`src/rtl/shader_isa_pkg.sv`:
```
// Shader ISA package: instruction field layout, op codes, loader FSM states
// and the instruction word encoder shared with the decoder side.
// Optional feature macro: SHADER_ENC_PARITY_EN (bit 0 carries even parity
// over the field bits [31:17]).
package shader_isa_pkg;

  localparam int INSTR_W  = 32;

  localparam int OP_MSB   = 31;
  localparam int OP_LSB   = 30;
  localparam int MASK_MSB = 29;
  localparam int MASK_LSB = 26;
  localparam int DEST_MSB = 25;
  localparam int DEST_LSB = 23;
  localparam int SRCA_MSB = 22;
  localparam int SRCA_LSB = 20;
  localparam int SRCB_MSB = 19;
  localparam int SRCB_LSB = 17;
  localparam int PAR_BIT  = 0;

  localparam logic [1:0] OP_ADD = 2'b00;
  localparam logic [1:0] OP_MUL = 2'b01;
  localparam logic [1:0] OP_AND = 2'b10;
  localparam logic [1:0] OP_OR  = 2'b11;

  typedef enum logic [1:0] {
    IDLE  = 2'd0,
    LOAD  = 2'd1,
    DRAIN = 2'd2,
    DONE  = 2'd3
  } enc_state_t;

  // Packs decoded fields into one instruction word; an all-zero word is a NOP.
  function automatic logic [INSTR_W-1:0] encode_instr(
    input logic [1:0] op,
    input logic [3:0] mask,
    input logic [2:0] dest,
    input logic [2:0] src_a,
    input logic [2:0] src_b
  );
    logic [INSTR_W-1:0] w;
    w = '0;
    w[OP_MSB:OP_LSB]     = op;
    w[MASK_MSB:MASK_LSB] = mask;
    w[DEST_MSB:DEST_LSB] = dest;
    w[SRCA_MSB:SRCA_LSB] = src_a;
    w[SRCB_MSB:SRCB_LSB] = src_b;
`ifdef SHADER_ENC_PARITY_EN
    w[PAR_BIT] = ^w[OP_MSB:SRCB_LSB];
`else
    w[PAR_BIT] = 1'b0;
`endif
    return w;
  endfunction

endpackage

```
`src/rtl/shader_program_encoder_if.sv`:
```
// Field-input handshake and instruction-memory write port of the shader
// program encoder. The slave modport is the encoder's view, the master
// modport is the loader/memory side.
interface shader_program_encoder_if #(
  parameter int ADDR_W = 4
);

  logic              in_valid;
  logic              in_ready;
  logic [1:0]        in_op;
  logic [3:0]        in_mask;
  logic [2:0]        in_dest;
  logic [2:0]        in_srcA;
  logic [2:0]        in_srcB;

  logic              mem_wr_en;
  logic [ADDR_W-1:0] mem_wr_addr;
  logic [31:0]       mem_wr_data;
  logic              mem_wr_ready;

  modport slave (
    input  in_valid, in_op, in_mask, in_dest, in_srcA, in_srcB, mem_wr_ready,
    output in_ready, mem_wr_en, mem_wr_addr, mem_wr_data
  );

  modport master (
    output in_valid, in_op, in_mask, in_dest, in_srcA, in_srcB, mem_wr_ready,
    input  in_ready, mem_wr_en, mem_wr_addr, mem_wr_data
  );

endinterface

```
`src/rtl/shader_enc_fifo.sv`:
```
// Synchronous FIFO buffering encoded instruction words between the field
// input and the memory write stage. DEPTH must be a power of two (>= 2).
// A push into a full FIFO is accepted when a pop happens on the same edge.
module shader_enc_fifo #(
  parameter int DEPTH = 4,
  parameter int WIDTH = 32
) (
  input  logic             clk,
  input  logic             rst_n,
  input  logic             push,
  input  logic [WIDTH-1:0] wr_data,
  input  logic             pop,
  output logic [WIDTH-1:0] rd_data,
  output logic             full,
  output logic             empty
);

  localparam int PTR_W = $clog2(DEPTH);
  localparam logic [PTR_W:0] DEPTH_CNT = (PTR_W + 1)'(DEPTH);

  logic [WIDTH-1:0] storage [DEPTH];
  logic [PTR_W-1:0] wr_ptr;
  logic [PTR_W-1:0] rd_ptr;
  logic [PTR_W:0]   level;
  logic             do_push;
  logic             do_pop;

  assign empty   = (level == '0);
  assign full    = (level == DEPTH_CNT);
  assign do_pop  = pop && !empty;
  assign do_push = push && (!full || do_pop);
  assign rd_data = storage[rd_ptr];

  // Storage array; the occupancy count guards every read, so no reset needed.
  always_ff @(posedge clk) begin
    if (do_push) begin
      storage[wr_ptr] <= wr_data;
    end
  end

  // Read/write pointers and occupancy count.
  always_ff @(posedge clk or negedge rst_n) begin
    if (!rst_n) begin
      wr_ptr <= '0;
      rd_ptr <= '0;
      level  <= '0;
    end else begin
      if (do_push) begin
        wr_ptr <= wr_ptr + 1'b1;
      end
      if (do_pop) begin
        rd_ptr <= rd_ptr + 1'b1;
      end
      case ({do_push, do_pop})
        2'b10:   level <= level + 1'b1;
        2'b01:   level <= level - 1'b1;
        default: level <= level;
      endcase
    end
  end

endmodule

```
`src/rtl/shader_program_encoder.sv`:
```
// Shader program encoder: accepts decoded instruction fields, packs them into
// 32-bit words, buffers them and writes them to the instruction memory at
// consecutive (wrapping) addresses for a session of 1..2**ADDR_W words.
// Optional feature macro: SHADER_ENC_PARITY_EN (even-parity bit 0 in every
// encoded word; handled inside shader_isa_pkg::encode_instr).
module shader_program_encoder
  import shader_isa_pkg::*;
#(
  parameter int ADDR_W     = 4,
  parameter int FIFO_DEPTH = 4
) (
  input  logic                     clk,
  input  logic                     rst_n,
  input  logic                     start,
  input  logic [ADDR_W-1:0]        base_addr,
  input  logic [ADDR_W:0]          count,
  shader_program_encoder_if.slave  bus,
  output logic                     busy,
  output logic                     done,
  output logic                     err
);

  localparam logic [ADDR_W:0] MAX_COUNT = (ADDR_W + 1)'(2 ** ADDR_W);

  enc_state_t        state;
  logic [ADDR_W:0]   cnt_q;
  logic [ADDR_W:0]   accepted;
  logic [ADDR_W:0]   written;
  logic [ADDR_W:0]   accepted_inc;
  logic [ADDR_W:0]   written_inc;
  logic [ADDR_W-1:0] addr_ptr;

  logic              count_legal;
  logic              idle_like;
  logic              session_start;
  logic              push;
  logic              wr_fire;
  logic              stage_load;

  logic [31:0]       enc_word;
  logic [31:0]       fifo_rd_data;
  logic              fifo_full;
  logic              fifo_empty;

  logic              wr_en_q;
  logic [ADDR_W-1:0] wr_addr_q;
  logic [31:0]       wr_data_q;

  assign count_legal   = (count != '0) && (count <= MAX_COUNT);
  assign idle_like     = (state == IDLE) || (state == DONE);
  assign session_start = idle_like && start && count_legal;
  assign accepted_inc  = accepted + 1'b1;
  assign written_inc   = written + 1'b1;

  assign bus.in_ready  = (state == LOAD) && !fifo_full && (accepted < cnt_q);
  assign push          = bus.in_valid && bus.in_ready;
  assign wr_fire       = wr_en_q && bus.mem_wr_ready;
  assign stage_load    = !fifo_empty && (!wr_en_q || bus.mem_wr_ready);

  assign enc_word = encode_instr(bus.in_op, bus.in_mask, bus.in_dest,
                                 bus.in_srcA, bus.in_srcB);

  assign bus.mem_wr_en   = wr_en_q;
  assign bus.mem_wr_addr = wr_addr_q;
  assign bus.mem_wr_data = wr_data_q;

  shader_enc_fifo #(
    .DEPTH (FIFO_DEPTH),
    .WIDTH (32)
  ) u_fifo (
    .clk     (clk),
    .rst_n   (rst_n),
    .push    (push),
    .wr_data (enc_word),
    .pop     (stage_load),
    .rd_data (fifo_rd_data),
    .full    (fifo_full),
    .empty   (fifo_empty)
  );

  // Session FSM: tracks accepted/written counts and drives busy/done/err.
  always_ff @(posedge clk or negedge rst_n) begin
    if (!rst_n) begin
      state    <= IDLE;
      cnt_q    <= '0;
      accepted <= '0;
      written  <= '0;
      busy     <= 1'b0;
      done     <= 1'b0;
      err      <= 1'b0;
    end else begin
      done <= 1'b0;
      err  <= 1'b0;
      case (state)
        IDLE, DONE: begin
          state <= IDLE;
          if (start) begin
            if (count_legal) begin
              state    <= LOAD;
              cnt_q    <= count;
              accepted <= '0;
              written  <= '0;
              busy     <= 1'b1;
            end else begin
              err <= 1'b1;
            end
          end
        end
        LOAD: begin
          if (start) begin
            err <= 1'b1;
          end
          if (wr_fire) begin
            written <= written_inc;
          end
          if (push) begin
            accepted <= accepted_inc;
            if (accepted_inc == cnt_q) begin
              state <= DRAIN;
            end
          end
        end
        DRAIN: begin
          if (start) begin
            err <= 1'b1;
          end
          if (wr_fire) begin
            written <= written_inc;
            if (written_inc == cnt_q) begin
              state <= DONE;
              busy  <= 1'b0;
              done  <= 1'b1;
            end
          end
        end
        default: begin
          state <= IDLE;
          busy  <= 1'b0;
        end
      endcase
    end
  end

  // Registered write stage: holds a word until memory accepts it, restaging
  // from the FIFO on the same edge so writes can stream one per cycle.
  always_ff @(posedge clk or negedge rst_n) begin
    if (!rst_n) begin
      wr_en_q   <= 1'b0;
      wr_addr_q <= '0;
      wr_data_q <= '0;
      addr_ptr  <= '0;
    end else begin
      if (session_start) begin
        addr_ptr <= base_addr;
      end else if (stage_load) begin
        addr_ptr <= addr_ptr + 1'b1;
      end
      if (stage_load) begin
        wr_en_q   <= 1'b1;
        wr_addr_q <= addr_ptr;
        wr_data_q <= fifo_rd_data;
      end else if (wr_fire) begin
        wr_en_q <= 1'b0;
      end
    end
  end

endmodule

```
`src/flat_wrapper.sv`:
```
// flat-port wrapper written by rule: the top's interface ports become plain ports
module shader_program_encoder_flat import shader_isa_pkg::*;
#(
  parameter int ADDR_W     = 4,
  parameter int FIFO_DEPTH = 4
)
  (clk, rst_n, start, base_addr, count, busy, done, err, bus_in_valid, bus_in_op, bus_in_mask, bus_in_dest, bus_in_srcA, bus_in_srcB, bus_mem_wr_ready, bus_in_ready, bus_mem_wr_en, bus_mem_wr_addr, bus_mem_wr_data);
  shader_program_encoder_if #(.ADDR_W(ADDR_W)) bus_i ();
  input  logic clk;
  input  logic rst_n;
  input  logic start;
  input  logic [ADDR_W-1:0] base_addr;
  input  logic [ADDR_W:0] count;
  output logic busy;
  output logic done;
  output logic err;
  input wire logic [$bits(bus_i.in_valid)-1:0] bus_in_valid;
  input wire logic [$bits(bus_i.in_op)-1:0] bus_in_op;
  input wire logic [$bits(bus_i.in_mask)-1:0] bus_in_mask;
  input wire logic [$bits(bus_i.in_dest)-1:0] bus_in_dest;
  input wire logic [$bits(bus_i.in_srcA)-1:0] bus_in_srcA;
  input wire logic [$bits(bus_i.in_srcB)-1:0] bus_in_srcB;
  input wire logic [$bits(bus_i.mem_wr_ready)-1:0] bus_mem_wr_ready;
  output wire logic [$bits(bus_i.in_ready)-1:0] bus_in_ready;
  output wire logic [$bits(bus_i.mem_wr_en)-1:0] bus_mem_wr_en;
  output wire logic [$bits(bus_i.mem_wr_addr)-1:0] bus_mem_wr_addr;
  output wire logic [$bits(bus_i.mem_wr_data)-1:0] bus_mem_wr_data;
  assign bus_i.in_valid = bus_in_valid;
  assign bus_i.in_op = bus_in_op;
  assign bus_i.in_mask = bus_in_mask;
  assign bus_i.in_dest = bus_in_dest;
  assign bus_i.in_srcA = bus_in_srcA;
  assign bus_i.in_srcB = bus_in_srcB;
  assign bus_i.mem_wr_ready = bus_mem_wr_ready;
  assign bus_in_ready = bus_i.in_ready;
  assign bus_mem_wr_en = bus_i.mem_wr_en;
  assign bus_mem_wr_addr = bus_i.mem_wr_addr;
  assign bus_mem_wr_data = bus_i.mem_wr_data;
  shader_program_encoder #(.ADDR_W(ADDR_W), .FIFO_DEPTH(FIFO_DEPTH)) u_core (.clk(clk), .rst_n(rst_n), .start(start), .base_addr(base_addr), .count(count), .bus(bus_i), .busy(busy), .done(done), .err(err));
endmodule
```
`config.mk`:
```
export PLATFORM = ihp-sg13g2
export DESIGN_NAME = shader_program_encoder_flat
export DESIGN_NICKNAME = d
export VERILOG_FILES = /design/src/rtl/shader_isa_pkg.sv /design/src/rtl/shader_program_encoder_if.sv /design/src/rtl/shader_enc_fifo.sv /design/src/rtl/shader_program_encoder.sv /design/src/flat_wrapper.sv
export SDC_FILE = /design/constraint.sdc
export NUM_CORES = 1
export LEC_CHECK = 0
export BUFFER_PORTS_ARGS = -buffer_cell sg13g2_buf_4
export CAP_MARGIN = 20
export CORE_MARGIN = 20
export CORE_UTILIZATION = 35
export CTS_CLUSTER_SIZE = 4
export DETAILED_ROUTE_END_ITERATION = 12
export PLACE_DENSITY = 0.58
export SLEW_MARGIN = 20
export SYNTH_ARGS = -nofsm -noshare
export SYNTH_HDL_FRONTEND = slang
export SYNTH_SLANG_ARGS = --single-unit
```
`constraint.sdc`:
```
create_clock -name clk -period 2.3 [get_ports clk]
set_input_delay 0.46 -clock clk [delete_from_list [all_inputs] [get_ports clk]]
set_output_delay 0.46 -clock clk [all_outputs]
set_load 0.01 [all_outputs]
```
After elaboration in Yosys (flattened, before gate mapping):

Memories as Yosys holds them, arrays and structs flattened. A register that Yosys moved wholly into a read port is not among the register bits.
Cells that the tools add are included.

* eq/ne operators: 15
* order comparisons: 2
* muxes and demuxes: 32
* reduce and logical (&&, ||, !) cells: 32
* add/sub/neg operators: 7

Operators by type and width (number)
* two-way mux 5 bit: 4
* case mux 5 bit (2 select lines): 2
* two-way mux 1 bit: 15
* adder 5 x 1 -> 5 bit, second input constant: 2
* equality test 5 bit: 2
* logical AND 1 bit: 10
* two-way mux 2 bit: 5
* nonzero test 2 bit: 5
* two-way mux 4 bit: 2
* inequality test 2 x 1 -> 1 bit, second input constant: 4
* AND reduction 4 bit: 2
* equality test 2 bit, second input constant: 3
* inequality test 2 bit, second input constant: 3
* case mux 2 bit (3 select lines): 1
* case mux 3 bit (2 select lines): 1
* AND reduction 3 bit: 2
* <= comparator 5 bit, second input constant: 1
* < comparator 5 bit: 1
* AND reduction 5 bit: 1
* nonzero test 5 bit: 1
* adder 2 x 1 -> 2 bit, second input constant: 2
* adder 4 x 1 -> 4 bit, second input constant: 1
* equality test 2 x 1 -> 1 bit, second input constant: 2
* zero test 1 bit: 4
* other kinds (8): 12

* output and inout port bits: 41
* bits in writable memories: 60
* register bits after elaboration: 68
* memories: 1

Memories
* u_core.u_fifo.storage: words 4, width 15, read ports 1, clocked after Yosys merged registers in 1, wr ports 1, RTL line shader_enc_fifo.sv:21 `logic [WIDTH-1:0] storage [DEPTH];`

Logic depth before layout (Yosys ltp):

Gate-level depths: netlist of run 1.

* word-level depth: 8
* gate-level depth with buffers: 8
* depth with buffers taken out: 6

Modules after synthesis:

A second synthesis of run 1 with hierarchy kept.

* cells, all modules: 602
* area total of the unflattened synthesis: 16454.7 um^2

Modules (own cells, without submodules)
* shader_enc_fifo: cells an instance 365, instances 1, area an instance 11387.1 um^2, seq. area each 6613.5 um^2
* shader_program_encoder: cells an instance 237, instances 1, area an instance 5067.5 um^2, seq. area each 2988.3 um^2

Worst setup path before layout of run 1:

Ideal clock, no wire load.

* kind: in2reg
* start: input port count[2]
* end: register u_core.cnt_q[2]
* stages: 6
* library setup time: 0.122 ns
* path slack: 0.848 ns
* arrival time: 1.330 ns
* path buffers: 2
* cell sequence: nor4_1 > xnor2_1 > nand3_1 > buf_1 > buf_1 > mux2_1

* word-level cells in the longest chain between the ends: 3
* elaborated cells on any way between the ends: 4

Ends and longest elaborated chain
* start: declaration: RTL line flat_wrapper.sv:13 `input logic [ADDR_W:0] count;`
* <= comparator 5 bit or nonzero test 5 bit (tied branches): RTL line shader_program_encoder.sv:49 `assign count_legal = (count != '0) && (count <= MAX_COUNT);`
* logical AND 1 bit: RTL line shader_program_encoder.sv:49
* AND reduction 3 bit (no line)
* end signal: assignment: RTL line shader_program_encoder.sv:100 `cnt_q <= count;`
* end: declaration: RTL line shader_program_encoder.sv:26 `logic [ADDR_W:0] cnt_q;`

Parallel ways exist; a longest one is shown, timed or not.
A chain may end at the register's enable or synchronous reset.

Worst setup path after layout of run 1:

* start: register u_core.cnt_q[0]
* end: output port bus_in_ready

* word-level cells in the longest chain between the ends: 2

Ends and longest elaborated chain
* < comparator 5 bit: RTL line shader_program_encoder.sv:55 `assign bus.in_ready = (state == LOAD) && !fifo_full && (accepted < cnt_q);`
* logical AND 1 bit: RTL line shader_program_encoder.sv:55
* end: declaration: RTL line flat_wrapper.sv:24 `output wire logic [$bits(bus_i.in_ready)-1:0] bus_in_ready;`

Every way passes these cells.

==> results of run 1 <==
[report_power, final]
| part | internal (W) | switching (W) |
|---|---|---|
| sequential | 0.00276 | 0.0000863 |
| combinational | 0.000524 | 0.000304 |
| clock | 0.00104 | 0.000541 |
[area by class of cell]
| class | count | area, sq um | area share |
|---|---|---|---|
| flip-flops and latches | 111 | 5440 | 0.465 |
| repair buffers | 89 | 1040 | 0.0888 |
| tie cells | 77 | 559 | 0.0478 |
| clock buffers | 17 | 749 | 0.0641 |
| clock inverters | 1 | 5.44 | 0.000466 |
| inverters | 17 | 92.5 | 0.00791 |
| multi-input cells | 254 | 3810 | 0.326 |
[worst max-delay path by stage]
| stage | startpoint | to | slack (ns) | cells after the start |
|---|---|---|---|---|
| floorplan | count[2] | u_core.cnt_q[2]$_DFFE_PN0P_ | 0.85 | 6 |
| global placement | u_core.cnt_q[3]$_DFFE_PN0P_ | u_core.u_fifo.storage[0][8]$_DFFE_PP_ | 0.57 | 6 |
| detailed placement | u_core.cnt_q[3]$_DFFE_PN0P_ | u_core.u_fifo.storage[0][8]$_DFFE_PP_ | 0.50 | 6 |
| CTS | u_core.cnt_q[0]$_DFFE_PN0P_ | bus_in_ready | 0.46 | 5 |
| global route | u_core.cnt_q[3]$_DFFE_PN0P_ | u_core.u_fifo.storage[0][10]$_DFFE_PP_ | 0.32 | 6 |
| finish | u_core.cnt_q[0]$_DFFE_PN0P_ | bus_in_ready | 0.47 | 5 |
[cell families after synthesis]
| group | share of synthesized area |
|---|---|
| buffers and inverters | 0.0559 |
| other | 0.00148 |
| AOI/OAI and AO/OA | 0.0414 |
| xor gates and xnor gates | 0.0266 |
| muxes | 0.217 |
| DFF | 0.554 |
| and+or+nand+nor | 0.103 |
[worst register-to-register path, delay by kind of cell, from the launching register on]
family          cells  stage delay, ns
flops               1            0.25
compound gates      1            0.21
simple gates        3            0.74
buf+inv             1            0.28
mux                 1            0.22
[flip-flops by register name, indices dropped and copies added, names as in the netlist]
| signal | count |
|---|---|
| u_core.bus.mem_wr_addr | 4 |
| u_core.state | 2 |
| u_core.busy | 1 |
| u_core.addr_ptr | 4 |
| u_core.done | 1 |
| u_core.err | 1 |
| u_core.u_fifo.wr_ptr | 2 |
| u_core.u_fifo.storage | 60 |
| u_core.accepted | 5 |
| u_core.written | 5 |
| u_core.u_fifo.level | 3 |
| u_core.cnt_q | 5 |
| u_core.u_fifo.rd_ptr | 2 |
| u_core.bus.mem_wr_data | 15 |
| u_core.bus.mem_wr_en | 1 |
[metrics by stage]
| step | cell area [sq um] | hold slack [ns] | power, W | setup slack, ns |
|---|---|---|---|---|
| final | 11700 | 0.302 | 0.00526 | 0.475 |
| after global routing | 11700 | 0.319 | 0.00543 | 0.325 |
| after CTS | 11700 | 0.307 | 0.00530 | 0.455 |
| after detailed placement | 10900 | 0.295 | 0.00371 | 0.501 |
| after global placement | 10900 | 0.293 | 0.00370 | 0.568 |
| after floorplan | 10400 | 0.298 | 0.00350 | 0.848 |
[layout by cell type, fill, tap and decap left out, types with 4 or more instances in the layout]
| cell | count |
|---|---|
| dfrbpq_1 | 111 |
| mux2_1 | 86 |
| tiehi | 60 |
| buf_4 | 53 |
| buf_1 | 32 |
| inv_1 | 18 |
| tielo | 17 |
| buf_16 | 16 |
| mux4_1 | 15 |
| o21ai_1 | 14 |
| nand3_1 | 14 |
| xnor2_1 | 12 |
| nor2b_1 | 11 |
| nor2_1 | 10 |
| a221oi_1 | 10 |
| nand2_1 | 9 |
| nor4_1 | 9 |
| and4_1 | 8 |
| nor3_1 | 8 |
| nand2b_1 | 7 |
| a21oi_1 | 7 |
| xor2_1 | 6 |
| or3_1 | 5 |
| nand4_1 | 5 |
| nor4_2 | 4 |
| buf_2 | 4 |
[layer usage]
layer	up-vias	track usage	share of wire
Metal1	1838	-	-
Metal2	1607	0.133	0.53
Metal3	54	0.0928	0.46
Metal4	7	0.000522	0.012
Metal5	-	0	0.0027
==> results.cfg, run 1 <==
[outcome]
status = complete, but fails checks
violations = max-fanout violations

[min_path]
hold_class = register to register
hold_start = u_core.busy$_DFFE_PN0P_
holdPathEnd = u_core.busy$_DFFE_PN0P_
hold-path-cell-count = 2

[floorplan]
die_area_sq_um = 43000
tap_cells = 0
fp.coreArea_sq_um = 27200
die_h_um = 207
initial_core_util = 0.361
boundaryPins = 70
rows = 43
die_width_um = 207

[timing]
setup_viol = 0
clock_skew_ns = 0.00870
drv_fanout = 1
period_share = 0.794
fmax_ghz = 0.548
worst_pin_slew_ns = 0.435
fin_setup_tns_ns = 0
drv_slew = 0
rsz0062_at_grt = no
finalCriticalPeriod_ns = 1.83
slew-limit-headroom = 0.827
hold_violations = 0

[global_route]
grt_pass1_wl_um = 26500
gr-usage-all-layers = 0.0555
grt_max_degree = 17
first_global_vias = 3818
antenna_found_initial = 0
overflow = 0

[clocking]
cts_setup_buffers = 0
htree_levels = 4
clkLatencyLatePin_ns = 0.30
cts_tree = built
max-clock-path-buffers = 2
ctsHoldBuffers = 0
cts_resized = 0
cts_inserted_buffers = 17
path_clk_slew_ns = 0.03
cts_sinks = 111
ctsRootBufferMaster = buf_8

[critical_path]
reg2reg_depth = 6
crit_type = register to output port
endpoint_kind = output port
r2r_start = u_core.cnt_q[3]$_DFFE_PN0P_
crit_buf_inv = 1
cp-start-kind = register
crit_chain = nor2b_1 -> a21oi_1 -> o21ai_1 -> and4_1 -> buf_4
max_stage_delay_ns = 0.26
cpLargestDelayFamily = simple AND/OR/NAND/NOR gates
critPathMaxFanout = 6
r2r_slack_ns = 0.49
regToRegEndpoint = u_core.u_fifo.storage[2][5]$_DFFE_PP_
critPathArrivalTime_ns = 1.37
cp.required_ns = 1.84
crit_slowest_cell = dfrbpq_1

[route]
drt-total-wl_um = 17200
wl_per_cell_um = 30.4
wl_metal4_um = 207
postRouteAntennaNets = 0
metal2Wirelength_um = 9070
drc = 0
dr.pass1.iters = 4
vias = 3506
metal3_length_um = 7890
viasPerCell = 6.19
drtIter0Drc = 145

[placed_design]
placed_cells = 548
routabilityCongestion = 0.516
io_buffers = 52
hpwl_um = 13400

[synthesis]
synth_largest_area_cell = dfrbpq_1
synth.yosys.warnings = 2
yosysSeqAreaShare = 0.554
yosys.area.top_type_share = 0.554
synthCells = 435
synth_flop_cell = dfrbpq_1
yosys-top-cells-count = dfrbpq_1, mux2_1, buf_1
synth_cell_types = 33
syn_area_sq_um = 9810
synth.area.top_cells = dfrbpq_1, mux2_1, mux4_1
synth_most_common_cell = dfrbpq_1
ys_seq_elements = 111
avgSynthCellArea_sq_um = 22.6

[run]
cap_violations = 0

[final_layout]
final_nets = 596
n_antenna_cell = 0
drive_gt1_frac = 0.140
syn_to_final_growth_pct = 19.2
final_cells = 566
final_util = 0.431
fillCellCount = 1573

[pwr]
peakVddDrop_mv = 3.55
p_per_area_nw_per_um2 = 450
leakage_nw = 1040
Power figures use the tool's default switching activity.
==> inputs of run 2 (changes only) <==
- PLACE_DENSITY: 0.58 -> 0.61
- clock period: 2.3 -> 1.5 ns (I/O delays scaled with it)
==> results.cfg, run 2 (synthesized netlist as in run 1, its figures left out) <==
[floorplan]
rows = 43
initial_core_util = 0.361
die_width_um = 207
fp.coreArea_sq_um = 27200
die_h_um = 207
die_area_sq_um = 43000
boundaryPins = 70
tap_cells = 0

[clocking]
cts_sinks = 111
ctsRootBufferMaster = buf_8
cts_inserted_buffers = 17
cts_tree = built
path_clk_slew_ns = 0.03
htree_levels = 4
max-clock-path-buffers = 2
clkLatencyLatePin_ns = 0.30
ctsHoldBuffers = 0

[final_layout]
fin_area_sq_um = 12000
regMostFlops = u_core.u_fifo.storage
syn_to_final_growth_pct = 22.0
fillCellCount = 1576
multiInputGateArea_sq_um = 3830
final_cell_mix = dfrbpq_1, mux2_1, tiehi
final_nets = 615
mostFrequentLayoutCell = dfrbpq_1
drive_gt1_frac = 0.183
largest_register_ffs = 60
n_antenna_cell = 0
seq_area_sq_um = 5440

[critical_path]
critPathMaxFanout = 4
r2r_slack_ns = 0.14
endpoint_kind = output port
crit_type = register to output port
cp.required_ns = 1.20
max_stage_delay_ns = 0.18
critPathArrivalTime_ns = 1.14
crit_slowest_cell = dfrbpq_1
crit_buf_inv = 2
cp-start-kind = register
crit_chain = nor2b_2 -> o21ai_1 -> buf_1 -> and4_1 -> buf_4
cpLargestDelayFamily = simple AND/OR/NAND/NOR gates

[timing]
clock_skew_ns = 0.00598
fmax_ghz = 0.697
setup_viol = 0
period_share = 0.957
fin_setup_tns_ns = 0
holdWs_ns = 0.188
worst_pin_slew_ns = 0.236
drv_fanout = 1
hold_violations = 0
drv_slew = 0
rsz0062_at_grt = yes
slew-limit-headroom = 0.906
finalCriticalPeriod_ns = 1.44

[route]
dr.pass1.iters = 4
viasPerCell = 6.07
wl_metal4_um = 253
drt-total-wl_um = 17400
postRouteAntennaNets = 0
drc = 0
metal2Wirelength_um = 9440
vias = 3552
wl_per_cell_um = 29.8
metal3_length_um = 7720
drtIter0Drc = 172

[placed_design]
io_buffers = 52
dpl_cell_area_sq_um = 11200
routabilityCongestion = 0.510
hpwl_um = 13500

[global_route]
grt_pass1_wl_um = 27000
gr-usage-all-layers = 0.0561
first_global_vias = 3925
grt_max_degree = 17
overflow = 0
antenna_found_initial = 0

[pwr]
peakVddDrop_mv = 14.4
leakage_nw = 1030
p_per_area_nw_per_um2 = 674

[outcome]
violations = max-fanout violations
status = complete, but fails checks

[run]
cap_violations = 0

[min_path]
hold_class = primary input to register
## run 2: cell count changes in the layout (fill, tap and decap cells not counted), sizes merged
| cell | before | now |
|---|---|---|
| buf | 106 | 125 |
## run 2: final cells by class
class	instances	area share
clock inverter	1	0.000455
inverter	17	0.00773
tie	77	0.0467
clock buffer	17	0.0626
multi-input combinational	254	0.320
timing repair buffer	108	0.108
sequential	111	0.455
## run 2: per-stage QoR
step           power (W)  utilization  std cells  worst slack, ns
3_5_place_dp     0.00568        0.412        567           0.0819
5_1_grt          0.00831        0.441        585         -0.00490
6_report         0.00806        0.441        585           0.0648
2_1_floorplan    0.00537            -        510           0.0886
3_3_place_gp     0.00567        0.412        567            0.108
4_1_cts          0.00812        0.440        585          0.00368
## run 2: worst paths after layout
kind / cells past startpoint / startpoint / to
setup / recovery: 5 / u_core.accepted[3]$_DFFE_PN0P_ / bus_in_ready
hold / removal: 2 / start / u_core.err$_DFF_PN0_
setup reg to reg: 8 / u_core.state[1]$_DFFE_PN0P_ / u_core.u_fifo.storage[2][8]$_DFFE_PP_
hold reg to reg: 2 / u_core.bus.mem_wr_addr[0]$_DFFE_PN0P_ / u_core.bus.mem_wr_addr[0]$_DFFE_PN0P_
max in group asynchronous: 3 / rst_n / u_core.bus.mem_wr_data[24]$_DFFE_PN0P_
min in group asynchronous: 1 / rst_n / u_core.bus.mem_wr_data[18]$_DFFE_PN0P_
## run 2: repair_timing
action | CTS | global route
endpoints found under the setup margin | 1 | 40
resized for setup | 0 | 11
pin swaps | 1 | 2
setup buffers | 1 | 0
## run 2: layer usage
metal   up-vias  GRT usage  share of wire
Metal1     1875          -              -
Metal4        0          0          0.015
Metal3       55     0.0929           0.44
Metal2     1622      0.136           0.54
Metal5        -          0              0
## run 2: power breakdown
group | internal, W | switching (W)
combinational | 0.000807 | 0.000464
sequential | 0.00423 | 0.000138
clock | 0.00160 | 0.000819
total | 0.00664 | 0.00142
==> inputs of run 3 (changes only) <==
- PLACE_DENSITY: 0.61 -> 0.56
- SLEW_MARGIN: 20 -> not set
- TNS_END_PERCENT: not set -> 1
==> results.cfg, run 3 (synthesized netlist as in run 1, its figures left out) <==
[outcome]
status = complete, but fails checks
violations = max-fanout violations

[timing]
drv_slew = 0
worst_pin_slew_ns = 0.361
fmax_ghz = 0.677
clock_skew_ns = 0.0230
period_share = 0.984
hold_violations = 0
finalCriticalPeriod_ns = 1.48
holdWs_ns = 0.168
drv_fanout = 1
setup_viol = 0
slew-limit-headroom = 0.856
rsz0062_at_grt = yes

[floorplan]
die_h_um = 207
boundaryPins = 70
die_area_sq_um = 43000
initial_core_util = 0.361
tap_cells = 0
fp.coreArea_sq_um = 27200
rows = 43
die_width_um = 207

[critical_path]
r2r_start = u_core.accepted[3]$_DFFE_PN0P_
max_stage_delay_ns = 0.21
crit_chain = nor2b_2 -> o21ai_1 -> buf_2 -> and4_1 -> buf_8
cp.required_ns = 1.20
regToRegEndpoint = u_core.u_fifo.storage[0][1]$_DFFE_PP_
endpoint_kind = output port
crit_start = u_core.accepted[3]$_DFFE_PN0P_
crit_type = register to output port
crit_slowest_cell = dfrbpq_1
crit_end = bus_in_ready
r2r_slack_ns = 0.03
critPathMaxFanout = 4
cp-start-kind = register
reg2reg_depth = 8
critPathArrivalTime_ns = 1.18

[pwr]
fin_total_pwr_w = 0.00807
p_per_area_nw_per_um2 = 671
peakVddDrop_mv = 6.74
leakage_nw = 1030

[global_route]
gr-usage-all-layers = 0.0570
first_global_vias = 3969
antenna_found_initial = 0
grt_pass1_wl_um = 27600
overflow = 0
grt_max_degree = 17

[final_layout]
fillCellCount = 1556
final_cells = 590
n_antenna_cell = 0
syn_to_final_growth_pct = 22.5
final_cell_mix = dfrbpq_1, mux2_1, tiehi
regMostFlops = u_core.u_fifo.storage
final_util = 0.443
mostFrequentLayoutCell = dfrbpq_1
multiInputGateArea_sq_um = 3830
largest_register_ffs = 60
drive_gt1_frac = 0.183
seq_area_sq_um = 5440
final_nets = 620

[route]
wl_per_cell_um = 30.1
drtIter0Drc = 129
vias = 3573
drt-total-wl_um = 17700
drc = 0
metal2Wirelength_um = 9460
wl_metal4_um = 196
viasPerCell = 6.06
postRouteAntennaNets = 0
metal3_length_um = 8080
dr.pass1.iters = 4

[clocking]
ctsRootBufferMaster = buf_8
ctsHoldBuffers = 0
htree_levels = 4
cts_tree = built
path_clk_slew_ns = 0.03
clkLatencyLatePin_ns = 0.31
max-clock-path-buffers = 2
cts_sinks = 111
cts_inserted_buffers = 17

[placed_design]
hpwl_um = 13400
placed_cells = 564
io_buffers = 52
routabilityCongestion = 0.507

[min_path]
hold_start = start
hold_class = primary input to register

[run]
cap_violations = 0
## run 3: changes by cell type in the layout (fill, tap and decap cells not counted), sizes merged
cell,delta
buf,+5
## run 3: where the power goes
part	switching [W]	internal (W)
sequential	0.000113	0.00423
combinational	0.000496	0.000798
clock	0.000829	0.00160
## run 3: metal layers
metal	GRT usage	share of wire	vias to the layer above
Metal5	0	0	-
Metal4	0.000209	0.011	0
Metal3	0.0970	0.46	46
Metal2	0.135	0.53	1646
Metal1	-	-	1881
## run 3: area by class of cell
cell class,instances,area share
inverters,17,0.00770
multi-input cells,254,0.319
flip-flops and latches,111,0.453
repair buffers,113,0.112
tie cells,77,0.0465
clock inverters,1,0.000453
clock buffers,17,0.0623
## run 3: worst min-delay path by stage
stage,endpoint,slack [ns],cells past startpoint
floorplan,u_core.written[4]$_DFFE_PN0P_,0.30,2
global placement,u_core.busy$_DFFE_PN0P_,0.30,2
detailed placement,u_core.busy$_DFFE_PN0P_,0.30,2
CTS,u_core.err$_DFF_PN0_,0.15,2
global route,u_core.addr_ptr[1]$_DFFE_PN0P_,0.11,2
finish,u_core.err$_DFF_PN0_,0.17,2
## run 3: through the flow
| stage | setup TNS (ns) | setup WS [ns] | instance area, sq um |
|---|---|---|---|
| 2_1_floorplan | 0 | 0.0886 | 10400 |
| 3_3_place_gp | -0.00326 | -0.00326 | 11100 |
| 3_5_place_dp | -0.112 | -0.0222 | 11100 |
| 4_1_cts | -0.0303 | -0.0303 | 11900 |
| 5_1_grt | -3.89 | -0.115 | 12000 |
| 6_report | 0 | 0.0233 | 12000 |
## run 3: timing repair
action,CTS,global route
setup buffers,2,6
endpoints found under the setup margin,29,63
pin swaps,1,5
resized for setup,10,20
## run 3: worst max-delay path: cells and delay by family, from the launching register on
| kind | cells | cell delay, ns |
|---|---|---|
| and+or+nand+nor | 2 | 0.32 |
| buffers and inverters | 2 | 0.22 |
| DFF | 1 | 0.21 |
| AOI/OAI and AO/OA | 1 | 0.13 |
